<file path="src/rtl/reg_file_dumper.sv">
// Walks register numbers 0..NUM_REGS-1 through a combinational register-file read port
// and presents each (number, value) pair on a valid/ready output stream.
module reg_file_dumper #(
  parameter int unsigned NUM_REGS = 32
) (
  input  logic        clk,
  input  logic        rst_n,
  input  logic        start,
  input  logic        abort,
  output logic [4:0]  rdNum,
  input  logic [31:0] rdData,
  output logic        outValid,
  input  logic        outReady,
  output logic [4:0]  outNum,
  output logic [31:0] outData,
  output logic        busy,
  output logic        done
);

  typedef enum logic [1:0] {IDLE, READ, SEND, DONE} state_e;

  localparam logic [4:0] LAST_IDX = 5'(NUM_REGS - 1);

  state_e      state_q, state_d;
  logic [4:0]  idx_q, idx_d;
  logic [4:0]  num_q, num_d;
  logic [31:0] data_q, data_d;

  always_comb begin
    state_d = state_q;
    idx_d   = idx_q;
    num_d   = num_q;
    data_d  = data_q;
    // idx returns to 0 on every path into IDLE so rdNum reads 0 while idle
    if (abort && state_q != IDLE) begin
      state_d = IDLE;
      idx_d   = '0;
    end else begin
      unique case (state_q)
        IDLE: begin
          if (start && !abort) begin
            state_d = READ;
            idx_d   = '0;
          end
        end
        READ: begin
          num_d   = idx_q;
          data_d  = (idx_q == '0) ? '0 : rdData;
          state_d = SEND;
        end
        SEND: begin
          if (outReady) begin
            if (idx_q == LAST_IDX) begin
              state_d = DONE;
            end else begin
              idx_d   = idx_q + 5'd1;
              state_d = READ;
            end
          end
        end
        DONE: begin
          state_d = IDLE;
          idx_d   = '0;
        end
        default: begin
          state_d = IDLE;
          idx_d   = '0;
        end
      endcase
    end
  end

  always_ff @(posedge clk or negedge rst_n) begin
    if (!rst_n) begin
      state_q <= IDLE;
      idx_q   <= '0;
      num_q   <= '0;
      data_q  <= '0;
    end else begin
      state_q <= state_d;
      idx_q   <= idx_d;
      num_q   <= num_d;
      data_q  <= data_d;
    end
  end

  // Status outputs decode the state register only, so none depend on outReady
  assign rdNum    = idx_q;
  assign outNum   = num_q;
  assign outData  = data_q;
  assign outValid = (state_q == SEND);
  assign busy     = (state_q != IDLE);
  assign done     = (state_q == DONE);

endmodule

</file>
<file path="config.mk">
export PLATFORM = asap7
export DESIGN_NAME = reg_file_dumper
export DESIGN_NICKNAME = d
export VERILOG_FILES = /design/src/rtl/reg_file_dumper.sv
export SDC_FILE = /design/constraint.sdc
export NUM_CORES = 1
export LEC_CHECK = 0
export ABC_AREA = 1
export BUFFER_PORTS_ARGS = -buffer_cell BUFx2_ASAP7_75t_R
export CORE_MARGIN = 0.75
export CORE_UTILIZATION = 25
export CORNER = WC
export DETAILED_ROUTE_END_ITERATION = 10
export SYNTH_ARGS = -nofsm -noshare
export SYNTH_HDL_FRONTEND = slang
export SYNTH_SLANG_ARGS = --single-unit
</file>
<file path="constraint.sdc">
# times in ps, capacitances in fF
create_clock -name clk -period 400 [get_ports clk]
set_input_delay 20 -clock clk [delete_from_list [all_inputs] [get_ports clk]]
set_output_delay 20 -clock clk [all_outputs]
set_load 1 [all_outputs]
</file>
<file path="asap7_excerpts/config.mk">
# Some lines of asap7/config.mk
# The design's config.mk overrides what is set with ?=.
export DONT_USE_CELLS          = *x1p*_ASAP7* *xp*_ASAP7*
export DONT_USE_CELLS          += SDF* ICG*
export MIN_ROUTING_LAYER       ?= M2
export MIN_CLK_ROUTING_LAYER   ?= M4
export MAX_ROUTING_LAYER       ?= M7
</file>
<file path="asap7_excerpts/tech.lef">
# Some lines of asap7/lef/asap7_tech_1x_201209.lef
LAYER M2
  TYPE ROUTING ;
  DIRECTION HORIZONTAL ;
  WIDTH 0.018 ;
  PITCH 0.045 0.036 ;
END M2
LAYER M3
  TYPE ROUTING ;
  DIRECTION VERTICAL ;
  PITCH 0.036 ;
  WIDTH 0.018 ;
END M3
LAYER M4
  TYPE ROUTING ;
  DIRECTION HORIZONTAL ;
  PITCH 0.048 ;
  WIDTH 0.024 ;
END M4
LAYER M5
  TYPE ROUTING ;
  DIRECTION VERTICAL ;
  PITCH 0.048 ;
  WIDTH 0.024 ;
END M5
LAYER M6
  TYPE ROUTING ;
  DIRECTION HORIZONTAL ;
  PITCH 0.064 ;
  WIDTH 0.032 ;
END M6
LAYER M7
  TYPE ROUTING ;
  DIRECTION VERTICAL ;
  PITCH 0.064 ;
  WIDTH 0.032 ;
  TYPE ROUTING ;
  DIRECTION VERTICAL ;
END M7
# Some lines of asap7/lef/asap7sc7p5t_28_R_1x_220121a.lef
SITE asap7sc7p5t
  CLASS CORE ;
  SIZE 0.054 BY 0.270 ;
END asap7sc7p5t
</file>
<file path="asap7_excerpts/setRC.tcl">
# Some lines of asap7/setRC.tcl
# Resistance in kohm and capacitance in fF, per um of wire. Final timing uses extracted values instead.
set_layer_rc -layer M2 -resistance 4.62311E-02 -capacitance 1.84542E-01
set_layer_rc -layer M3 -resistance 3.63251E-02 -capacitance 1.53955E-01
set_layer_rc -layer M4 -resistance 2.03083E-02 -capacitance 1.89434E-01
set_layer_rc -layer M5 -resistance 1.93005E-02 -capacitance 1.71593E-01
set_layer_rc -layer M6 -resistance 1.18619E-02 -capacitance 1.76146E-01
set_layer_rc -layer M7 -resistance 1.25311E-02 -capacitance 1.47030E-01
set_wire_rc -signal -resistance 3.23151E-02 -capacitance 1.73323E-01
set_wire_rc -clock -resistance 5.13971E-02 -capacitance 1.44549E-01
</file>
<file path="asap7_excerpts/cells.lib">
/* Excerpt of the cell library that the flow read, with its values unchanged. Cells: for some kinds
   of gate, the type with the most instances after synthesis of run 1. It also covers part of the
   worst setup path after synthesis of run 1. Delay tables are given for some arcs of that path.
   Further tables are examples, with their first few index points only. All files have the units and
   conditions of the first. Everything else is left out. */
/* asap7/lib/NLDM/asap7sc7p5t_AO_RVT_SS_nldm_211120.lib.gz */
library (asap7sc7p5t_AO_RVT_SS_nldm_211120) {
  delay_model : table_lookup;
  capacitive_load_unit (1,ff);
  leakage_power_unit : "1pW";
  time_unit : "1ps";
  voltage_unit : "1V";
  nom_temperature : 100;
  nom_voltage : 0.63;
  operating_conditions (PVT_0P63V_100C) {
    process : 1;
    temperature : 100;
    voltage : 0.63;
  }
  lu_table_template (delay_template_7x7_x1) {
    variable_1 : input_net_transition;
    variable_2 : total_output_net_capacitance;
  }
  cell (AOI21x1_ASAP7_75t_R) {
    area : 0.11664;
    pin (Y) {
      direction : output;
      function : "(!A1 * !B) + (!A2 * !B)";
      timing () {
        related_pin : "A1";
        timing_sense : negative_unate;
        timing_type : combinational;
        cell_rise (delay_template_7x7_x1) {
          index_1 ("5, 10, 20, 40, 80, 160, 320");
          index_2 ("0.36, 0.72, 1.44, 2.88, 5.76, 11.52, 23.04");
          values ( \
            "12.0445, 14.5027, 19.2358, 28.4941, 46.7844, 83.2488, 156.093", \
            "13.2334, 15.7095, 20.5111, 29.8034, 48.1686, 84.6802, 157.545", \
            "15.4834, 18.0804, 22.9073, 32.2839, 50.7573, 87.3244, 160.186", \
            "18.338, 21.5428, 27.2015, 37.0366, 55.6323, 92.2663, 165.26", \
            "22.2582, 26.2221, 33.3225, 45.2268, 65.6688, 102.351, 175.213", \
            "27.0795, 32.3916, 41.392, 56.5063, 81.243, 122.279, 195.439", \
            "33.5849, 40.2557, 51.9397, 71.538, 102.862, 152.812, 235.795" \
          );
        }
      }
    }
    pin (A1) {
      direction : input;
      capacitance : 1.02945;
    }
    pin (A2) {
      direction : input;
      capacitance : 0.885352;
    }
    pin (B) {
      direction : input;
      capacitance : 1.06635;
    }
  }
}
/* asap7/lib/NLDM/asap7sc7p5t_INVBUF_RVT_SS_nldm_220122.lib.gz */
library (asap7sc7p5t_INVBUF_RVT_SS_nldm_211120) {
  cell (INVx1_ASAP7_75t_R) {
    area : 0.04374;
    leakage_power () {
      value : 707.158;
    }
    pin (Y) {
      direction : output;
      function : "!A";
    }
    pin (A) {
      direction : input;
      capacitance : 0.578766;
    }
  }
}
/* asap7/lib/NLDM/asap7sc7p5t_SEQ_RVT_SS_nldm_220123.lib */
library (asap7sc7p5t_SEQ_RVT_SS_nldm_220123) {
  power_lut_template (passive_power_template_7x1) {
    variable_1 : input_transition_time;
  }
  cell (DFFASRHQNx1_ASAP7_75t_R) {
    area : 0.37908;
    leakage_power () {
      value : 4004.39;
    }
    pin (QN) {
      direction : output;
      function : "IQN";
    }
    pin (CLK) {
      direction : input;
      capacitance : 0.433982;
      internal_power () {
        when : "(!D * !RESETN * !SETN * !QN)";
        rise_power (passive_power_template_7x1) {
          index_1 ("5, 10");
          values ( \
            "0.212268, 0.210696" \
          );
        }
      }
    }
    pin (D) {
      direction : input;
      capacitance : 0.527811;
    }
    pin (RESETN) {
      direction : input;
      capacitance : 0.704025;
    }
    pin (SETN) {
      direction : input;
      capacitance : 1.02641;
    }
    ff (IQN,IQNN) {
      clear : "!SETN";
      clocked_on : "CLK";
      next_state : "!D";
      preset : "!RESETN";
    }
  }
}
/* asap7/lib/NLDM/asap7sc7p5t_SIMPLE_RVT_SS_nldm_211120.lib.gz */
library (asap7sc7p5t_SIMPLE_RVT_SS_nldm_211120) {
  lu_table_template (delay_template_7x7_x1) {
    variable_1 : input_net_transition;
    variable_2 : total_output_net_capacitance;
  }
  cell (AND3x1_ASAP7_75t_R) {
    area : 0.08748;
    pin (Y) {
      direction : output;
      function : "(A * B * C)";
      timing () {
        related_pin : "A";
        timing_sense : positive_unate;
        timing_type : combinational;
        cell_rise (delay_template_7x7_x1) {
          index_1 ("5, 10, 20, 40, 80, 160, 320");
          index_2 ("0.72, 1.44, 2.88, 5.76, 11.52, 23.04, 46.08");
          values ( \
            "32.363, 38.2503, 48.4639, 67.4339, 104.471, 178.087, 325.214", \
            "33.5846, 39.4372, 49.68, 68.6199, 105.639, 179.299, 326.463", \
            "36.3848, 42.2546, 52.4902, 71.4648, 108.483, 182.143, 329.266", \
            "42.2451, 48.0964, 58.3239, 77.2968, 114.34, 188.013, 335.146", \
            "51.2541, 57.2655, 67.7861, 86.8712, 123.962, 197.656, 344.785", \
            "64.2065, 70.3738, 81.1003, 100.238, 137.65, 211.459, 358.514", \
            "83.2078, 89.9313, 100.73, 120.083, 157.588, 231.931, 379.383" \
          );
        }
      }
    }
    pin (A) {
      direction : input;
      capacitance : 0.548668;
    }
    pin (B) {
      direction : input;
      capacitance : 0.511133;
    }
    pin (C) {
      direction : input;
      capacitance : 0.510343;
    }
  }
  cell (NAND2x1_ASAP7_75t_R) {
    area : 0.08748;
    leakage_power () {
      value : 1019.9;
    }
    pin (Y) {
      direction : output;
      function : "(!A) + (!B)";
    }
    pin (A) {
      direction : input;
      capacitance : 0.924899;
    }
    pin (B) {
      direction : input;
      capacitance : 0.924444;
    }
  }
  cell (NOR2x1_ASAP7_75t_R) {
    area : 0.08748;
    pin (Y) {
      direction : output;
      function : "(!A * !B)";
      timing () {
        related_pin : "B";
        timing_sense : negative_unate;
        timing_type : combinational;
        cell_fall (delay_template_7x7_x1) {
          index_1 ("5, 10, 20, 40, 80, 160, 320");
          index_2 ("0.72, 1.44, 2.88, 5.76, 11.52, 23.04, 46.08");
          values ( \
            "10.1934, 13.9223, 20.9734, 34.9962, 62.8774, 118.555, 229.875", \
            "11.8605, 15.5936, 22.746, 36.7519, 64.6009, 120.45, 231.687", \
            "15.4593, 19.281, 26.4083, 40.5106, 68.3756, 124.102, 235.211", \
            "20.5977, 25.8017, 33.9297, 48.0459, 75.9674, 131.651, 242.712", \
            "27.8939, 35.2207, 46.3748, 63.4005, 91.3216, 146.939, 257.706", \
            "38.4387, 48.4326, 64.1508, 87.6635, 122.453, 178.686, 287.481", \
            "53.7454, 67.3051, 89.0294, 120.683, 169.392, 239.551, 352.34" \
          );
        }
      }
    }
    pin (A) {
      direction : input;
      capacitance : 0.940205;
    }
    pin (B) {
      direction : input;
      capacitance : 0.955654;
    }
  }
}
</file>
# == The excerpt's cells in the synthesized netlist of run 1 ==
# synth_cell_usage
cell,count,total_area_um2
INVx1,46,2.012
DFFASRHQNx1,44,16.680
NAND2x1,36,3.149
NOR2x1,15,1.312
AOI21x1,5,0.583
AND3x1,1,0.087
types not in the excerpt (18),79,10.031
all cells,226,33.855

# == Worst setup path after synthesis of run 1, arc by arc ==
# Ideal clock, no wire load.
# synth_launch
kind,register to register
launch_clock_arrival_ps,0.0
# synth_path_arcs
cell,arc,edges,in_slew_ps,fanout,output_load_fF,cell_delay_ps
DFFASRHQNx1,CLK->QN,rise->fall,0.0,5,6.06,124.3
INVx3,A->Y,fall->rise,89.7,4,3.64,33.5
AND3x1,A->Y,rise->rise,41.0,1,1.12,45.7
BUFx6f,A->Y,rise->rise,26.0,5,5.41,31.4
INVx2,A->Y,rise->fall,19.3,3,3.32,17.6
OAI21x1,B->Y,fall->rise,20.1,4,3.58,23.2
NOR2x1,B->Y,rise->fall,65.9,2,1.98,35.7
AOI21x1,A1->Y,fall->rise,46.9,1,0.53,20.6
# synth_path_end
arrival_ps,332.0
required_ps,362.8
setup_slack_ps,30.9

==> results of run 1 <==
-- cell usage after synthesis (3+ instances only) --
cell,number,area (sq um)
NOR2x1,15,1.31
DFFASRHQNx1,44,16.7
AO21x1,5,0.437
NAND2x1,36,3.15
INVx1,46,2.01
OAI22x1,32,4.67
BUFx4f,4,0.467
BUFx2,4,0.292
OAI21x1,9,1.05
NAND3x1,3,0.481
AND2x2,4,0.350
AOI21x1,5,0.583
-- sequential cells by signal, indices dropped and copies added, names as in the netlist --
| signal | count |
|---|---|
| outData | 32 |
| rdNum | 5 |
| outNum | 5 |
| state_q | 2 |
-- power by group through the flow --
stage | Sequential, mW | Combinational, mW | Clock [mW]
after floorplan | 0.186 | 0.173 | 0
after global placement | 0.188 | 0.239 | 0
after detailed placement | 0.189 | 0.239 | 0
after CTS | 0.186 | 0.249 | 0.0637
after global routing | 0.190 | 0.263 | 0.0675
final | 0.186 | 0.245 | 0.0622
-- cell families (layout without fill, tap and decap cells) --
group                  count (synthesis)  after routing
AND/OR/NAND/NOR                       66             66
buffers and inverters                 63            220
AO/OA/AOI/OAI                         52             52
flip-flops                            44             44
other                                  1             44
-- through the flow --
step,std cells,setup WS [ps],power (mW)
2_1_floorplan,269,30.9,0.359
3_3_place_gp,431,48.8,0.427
3_5_place_dp,431,50.4,0.428
4_1_cts,510,45.6,0.499
5_1_grt,510,29.3,0.520
6_report,510,45.2,0.493
-- layout make-up --
| type | count | area share |
|---|---|---|
| tap | 84 | 0.0495 |
| clock inverter | 1 | 0.00147 |
| tie | 44 | 0.0389 |
| clock buffer | 7 | 0.0159 |
| inverter | 49 | 0.0445 |
| timing repair buffer | 163 | 0.246 |
| sequential | 44 | 0.337 |
| multi-input combinational | 118 | 0.266 |
-- cell usage in the layout, fill, tap and decap left out, types with 2 or more instances in the layout --
| cell type | count |
|---|---|
| BUFx2 | 158 |
| INVx1 | 46 |
| DFFASRHQNx1 | 44 |
| TIEHIx1 | 44 |
| NAND2x1 | 36 |
| OAI22x1 | 32 |
| NOR2x1 | 15 |
| OAI21x1 | 9 |
| AOI21x1 | 5 |
| AO21x1 | 5 |
| BUFx4 | 5 |
| AND2x2 | 4 |
| NAND3x1 | 3 |
| BUFx6f | 3 |
| NAND2x2 | 2 |
| INVx3 | 2 |
| INVx2 | 2 |
| NOR3x1 | 2 |
| OR3x1 | 2 |
| BUFx3 | 2 |
-- repair_timing --
action,CTS,global route
setup buffers,0,0
hold buffers,71,0
endpoints found under the hold margin,54,0
-- path summary, 6_finish.rpt --
kind | start | endpoint | depth (start not counted)
min | rst_n | rdNum[3]$_DFFE_PN0P_ | 4
max in group asynchronous | rst_n | outData[14]$_DFFE_PN0P_ | 4
max reg2reg | state_q[0]$_DFFE_PN0P_ | outData[22]$_DFFE_PN0P_ | 5
max | state_q[0]$_DFFE_PN0P_ | outData[22]$_DFFE_PN0P_ | 5
min in group clk | abort | state_q[0]$_DFFE_PN0P_ | 4
min reg2reg | outData[6]$_DFFE_PN0P_ | outData[6]$_DFFE_PN0P_ | 1
-- tightest hold or removal path, delay by kind of cell --
family | cells | cell delay, ps
buffers and inverters | 4 | 125
-- layer usage --
layer | vias to the layer above | global-route usage
M1 | 1062 | -
M2 | 1421 | 0.122
M3 | 132 | 0.101
M4 | 48 | 0.0180
M5 | 0 | 0.0196
M6 | 0 | 0
M7 | - | 0
==> flow_summary.toml, run 1 <==
[timing]
rsz0062_at_grt = "no"
maxSlewHeadroom = 0.564
worst_pin_slew_ps = 140
finalCritPeriodShare = 0.887
fin_tns_setup_ps = 0
whs_ps = 14.9
period_minus_slack_ps = 355
finalHoldViolCount = 0
fmax_mhz = 2820
setup_violations = 0
drv_slew = 0
clock_skew_ps = 4.99

[final_layout]
num_antenna_cells = 0
drive_gt1_frac = 0.423
syn_to_final_growth_pct = 46.1
nets = 462
nFillCells = 673
final_area_sq_um = 49.5
utilization = 0.376
multi_input_area_sq_um = 13.2
final-seq-area_sq_um = 16.7

[cts]
clk_pin_slew_ps = 39
cts_resized = 0
cts_root_buf = "BUFx4"
clk_latency_ps = 83
numCtsBuffers = 5
clk_path_buf_depth = 2
cts_tree = "done"
cts_sinks = 44
htree_num_levels = 2

[run_status]
outcome = "finished clean"

[pwr]
pwr-share-seq = 0.377
p_leak_nw = 495
p_switching_mw = 0.204
internal-power_mw = 0.289
p_sw_frac = 0.413
power_density_nw_per_um2 = 9970
p_clk_frac = 0.126
p_comb_frac = 0.497
vdd_drop_max_mv = 2.06

[placement]
gp_congestion = 0.506
place_hpwl_microns = 501
placedInstanceArea_sq_um = 43.4
io_buffers = 81

[synth]
synth_compound_area_frac = 0.204
avgSynthCellArea_sq_um = 0.150
syn_area_sq_um = 33.9
yosysSeqAreaShare = 0.493
synth_comb_area_leader = "compound AO/OA/AOI/OAI gates"
synthCells = 226
synth_fa_ha_area_frac = 0
yosys.area_share.simple = 0.185
ys_seq_elements = 44
synth_xor_area_frac = 0
synth.distinct_cells = 24
yosysWarnings = 1
synth_flop_cell = "DFFASRHQNx1"
async_flop_share = 1.00

[setup_path]
path_cells = "INVx3 > AND3x1 > BUFx6f > NAND2x1 > OAI22x1"
cpPeakStageDelay_ps = 110
worstPathArrival_ps = 404
critPathMaxFanout = 38
r2r_slack_ps = 45
path_buf_inv = 2
cp.required_ps = 449
crit_slowest_cell = "DFFASRHQNx1"
critPathKind = "reg -> reg"
cp-start-kind = "register"
cpLargestDelayFamily = "flip-flops"
critPathCaptureType = "register"

[floorplanning]
start_util = 0.257
die-width_microns = 13.1
fp.dieH_microns = 13.1
fp.dieArea_sq_um = 173
num_io_pins = 82
rows = 42
core_sq_um = 132

[drt]
vias = 2663
wl_m3_microns = 327
totalWireLength_microns = 698
first_pass_iters = 2
wl_m2_microns = 292
drt-initial-drc-count = 36
wl_m4_microns = 48
dr.max_layer_used = "M5"
drtAntennaViolNets = 0
wl_per_cell_microns = 1.37
drc = 0
vias_per_cell = 5.22

[grt]
grt_overflow = 0
grt_max_degree = 39
grt_pass1_wl_microns = 1210
grt_use_total = 0.0533
grt_pass1_vias = 2684

[worst_hold_path]
hp-class = "in -> async"

[job]
drv_cap = 0
No activity file was read; power rests on OpenSTA's default activity.
==> run 2, diff against run 1 <==
Settings changed: CORE_UTILIZATION 25 to 52, GPL_ROUTABILITY_DRIVEN set to 1, PLACE_DENSITY set to 0.81, SLEW_MARGIN set to 25.
==> flow_summary.toml, run 2 (synthesis results as in run 1) <==
[timing]
setup_violations = 0
clock_skew_ps = 9.74
rsz0062_at_grt = "no"
whs_ps = 9.60
worst_pin_slew_ps = 165
period_minus_slack_ps = 377
fmax_mhz = 2650
finalHoldViolCount = 0
fin_tns_setup_ps = 0
fin_ws_ps = 22.6
finalCritPeriodShare = 0.944
drv_slew = 0
maxSlewHeadroom = 0.484

[setup_path]
critical_path.startpoint = "state_q[0]$_DFFE_PN0P_"
rr_endpoint = "rdNum[3]$_DFFE_PN0P_"
cp-start-kind = "register"
r2r_cells = 7
critPathKind = "reg -> reg"
critPathCaptureType = "register"
cpPeakStageDelay_ps = 116
path_buf_inv = 3
r2r_slack_ps = 23
critPathMaxFanout = 13
cp.required_ps = 456
crit_slowest_cell = "DFFASRHQNx1"
path_cells = "INVx3 > AND3x1 > BUFx6f > INVx2 > OAI21x1 > NOR2x1 > AOI21x1"
worstPathArrival_ps = 434
r2r-start = "state_q[0]$_DFFE_PN0P_"
cpLargestDelayFamily = "flip-flops"

[grt]
grt_use_total = 0.0998
grt_max_degree = 39
grt_overflow = 0
grt_pass1_vias = 2729
grt_pass1_wl_microns = 1180

[cts]
cts_tree = "done"
htree_num_levels = 2
cts_sinks = 44
cts_resized = 0
clk_latency_ps = 83
cts_root_buf = "BUFx2"
clk_path_buf_depth = 2
clk_pin_slew_ps = 65
numCtsBuffers = 5

[pwr]
p_switching_mw = 0.205
internal-power_mw = 0.280
p_comb_frac = 0.505
p_sw_frac = 0.422
pwr-share-seq = 0.384
power_density_nw_per_um2 = 10000
finalPower_mw = 0.485
vdd_drop_max_mv = 3.04
p_clk_frac = 0.111
p_leak_nw = 491

[drt]
vias = 2755
drc = 0
totalWireLength_microns = 692
vias_per_cell = 5.70
first_pass_iters = 4
drt-initial-drc-count = 75
wl_m2_microns = 230
wl_m3_microns = 360
wl_m4_microns = 68
drtAntennaViolNets = 0
wl_per_cell_microns = 1.43

[worst_hold_path]
hold_depth = 5
whs_endpoint = "outData[22]$_DFFE_PN0P_"
hp-class = "in -> reg"
holdCritStartpoint = "rdData[22]"

[final_layout]
utilization = 0.770
layoutNonFillerInstCount = 483
nets = 461
syn_to_final_growth_pct = 43.4
drive_gt1_frac = 0.421
final_area_sq_um = 48.5
num_antenna_cells = 0
largest_register_ffs = 32
mostFrequentLayoutCells = "BUFx2, INVx1, DFFASRHQNx1, TIEHIx1, NAND2x1"
final_common_cell = "BUFx2"

[floorplanning]
num_io_pins = 82
core_sq_um = 63.0
start_util = 0.537
rows = 29
fp.dieArea_sq_um = 91.5
die-width_microns = 9.57
fp.dieH_microns = 9.57

[placement]
place_hpwl_microns = 474
dpl_worst_slack_ps = 25.3
gp_congestion = 0.534
dp_cells = 402
placedInstanceArea_sq_um = 42.5
io_buffers = 81

[job]
drv_cap = 0

[run_status]
outcome = "finished clean"
run 2: worst max path at each step:
stage / endpoint / slack [ps] / cells after the start
6_report: rdNum[3]$_DFFE_PN0P_ / 23 / 7
5_1_grt: rdNum[3]$_DFFE_PN0P_ / 10 / 7
4_1_cts: rdNum[3]$_DFFE_PN0P_ / 22 / 7
3_5_place_dp: state_q[1]$_DFFE_PN0P_ / 25 / 7
3_3_place_gp: rdNum[3]$_DFFE_PN0P_ / 35 / 7
2_1_floorplan: rdNum[3]$_DFFE_PN0P_ / 31 / 7
run 2: area by class of cell:
cell class	instances	area, sq um
sequential	44	16.7
multi-input combinational	118	13.2
clock inverter	2	0.160
tap	58	1.69
fill	318	14.5
timing repair buffer	162	12.1
tie	44	1.92
clock buffer	6	0.569
inverter	49	2.20
run 2: metal layers:
metal  part of all wire  GRT usage  vias up
M1                    -          -     1060
M2                 0.33      0.210     1462
M3                 0.52      0.213      186
M4                0.098     0.0317       47
M5                0.046     0.0317        0
M6                    0          0        0
M7                    0          0        -
run 2: what timing repair did:
action | in CTS | in global routing
setup buffers | 0 | 0
endpoints found under the hold margin | 62 | 20
hold buffers | 72 | 1
run 2: tightest hold or removal path: stages:
cell and delay [ps]:
BUFx2 23, BUFx2 26, BUFx2 27, NAND2x1 18
OAI22x1 14
run 2: power by group through the flow:
| stage | Combinational, mW | Clock, mW | Sequential, mW |
|---|---|---|---|
| after floorplan | 0.173 | 0 | 0.186 |
| after global placement | 0.231 | 0 | 0.188 |
| after detailed placement | 0.234 | 0 | 0.190 |
| after CTS | 0.245 | 0.0545 | 0.186 |
| after global routing | 0.259 | 0.0582 | 0.190 |
| final | 0.245 | 0.0541 | 0.186 |
==> run 3, diff against run 2 <==
Settings changed: RECOVER_POWER set to 50.
==> flow_summary.toml, run 3 (synthesis results as in run 1) <==
[run_status]
outcome = "finished clean"

[timing]
maxSlewHeadroom = 0.484
worst_pin_slew_ps = 165
period_minus_slack_ps = 377
finalHoldViolCount = 0
drv_slew = 0
rsz0062_at_grt = "no"
finalCritPeriodShare = 0.944
whs_ps = 9.54
setup_violations = 0
fin_tns_setup_ps = 0
clock_skew_ps = 9.74
fmax_mhz = 2650

[grt]
grt_pass1_vias = 2729
grt_overflow = 0
grt_pass1_wl_microns = 1180
grt_max_degree = 39
grt_use_total = 0.0998

[setup_path]
critPathMaxFanout = 13
cp-start-kind = "register"
worstPathArrival_ps = 434
critPathKind = "reg -> reg"
critPathCaptureType = "register"
cp.required_ps = 456

[cts]
cts_root_buf = "BUFx2"
htree_num_levels = 2
clk_path_buf_depth = 2
cts_tree = "done"
cts_sinks = 44
clk_latency_ps = 83
cts_resized = 0
numCtsBuffers = 5
clk_pin_slew_ps = 65

[floorplanning]
fp.dieH_microns = 9.57
rows = 29
fp.dieArea_sq_um = 91.5
die-width_microns = 9.57
num_io_pins = 82
start_util = 0.537
core_sq_um = 63.0

[pwr]
finalPower_mw = 0.485
vdd_drop_max_mv = 3.04
power_density_nw_per_um2 = 10000
p_leak_nw = 490

[final_layout]
drive_gt1_frac = 0.421
num_antenna_cells = 0
final_common_cell = "BUFx2"
final_area_sq_um = 48.5
mostFrequentLayoutCells = "BUFx2, INVx1, DFFASRHQNx1, TIEHIx1, NAND2x1"
largest_register_ffs = 32
syn_to_final_growth_pct = 43.2
nets = 461

[drt]
drt-initial-drc-count = 75
totalWireLength_microns = 692
vias = 2755
drc = 0
first_pass_iters = 4
drtAntennaViolNets = 0
wl_per_cell_microns = 1.43
vias_per_cell = 5.70

[placement]
place_hpwl_microns = 474
io_buffers = 81
gp_congestion = 0.534
placedInstanceArea_sq_um = 42.5

[worst_hold_path]
hp-class = "in -> reg"

[job]
drv_cap = 0
-- run 3: cell types whose count changed in the layout (fill, tap and decap cells not counted) --
| cell | previous run | this run |
|---|---|---|
| BUFx5 | 2 | 1 |
| BUFx2 | 161 | 162 |
-- run 3: final cells by class --
cell class              count  area [sq um]
well taps                  58          1.69
flip-flops and latches     44          16.7
repair buffers            162          12.1
fillers                   320          14.5
clock buffers               6         0.569
clock inverters             2         0.160
tie cells                  44          1.92
multi-input cells         118          13.2
inverters                  49          2.20
-- run 3: worst max-delay path: stages (launching register included) --
cell	delay, ps
DFFASRHQNx1	116
INVx3	28
AND3x1	52
BUFx6f	44
INVx2	24
OAI21x1	27
NOR2x1	38
AOI21x1	22
-- run 3: repair_timing --
item,CTS,global route
setup buffers,0,0
hold buffers,72,1
hold endpoints to repair,62,20
-- run 3: metrics by stage --
stage | setup WS [ps] | instances | util
2_1_floorplan | 30.9 | 269 | -
3_3_place_gp | 34.7 | 402 | 0.674
3_5_place_dp | 25.3 | 402 | 0.674
4_1_cts | 21.6 | 482 | 0.769
5_1_grt | 9.77 | 483 | 0.770
6_report | 22.6 | 483 | 0.770
-- run 3: path summary, 6_finish.rpt --
check                                        start                       to  slack, ps  depth (start not counted)
setup / recovery            state_q[0]$_DFFE_PN0P_     rdNum[3]$_DFFE_PN0P_         23                          7
hold / removal                          rdData[22]  outData[22]$_DFFE_PN0P_         10                          5
setup reg to reg            state_q[0]$_DFFE_PN0P_     rdNum[3]$_DFFE_PN0P_         23                          7
hold reg to reg            outData[28]$_DFFE_PN0P_  outData[28]$_DFFE_PN0P_         81                          1
max in group asynchronous                    rst_n   outData[8]$_DFFE_PN0P_        301                          5
min in group asynchronous                    rst_n  outData[19]$_DFFE_PN0P_         40                          5
-- run 3: layer usage --
metal  wire length [microns]  up-vias  global-route usage
M1                         -     1060                   -
M2                       231     1462               0.210
M3                       360      186               0.213
M4                        68       47              0.0317
M5                        32        0              0.0317
M6                         0        0                   0
M7                         0        -                   0
-- run 3: report_power, final --
group	internal, mW	total [mW]	switching, mW	leakage [nW]
registers	0.152	0.186	0.0341	88.8
logic	0.107	0.245	0.137	389
clock network	0.0203	0.0541	0.0337	11.4
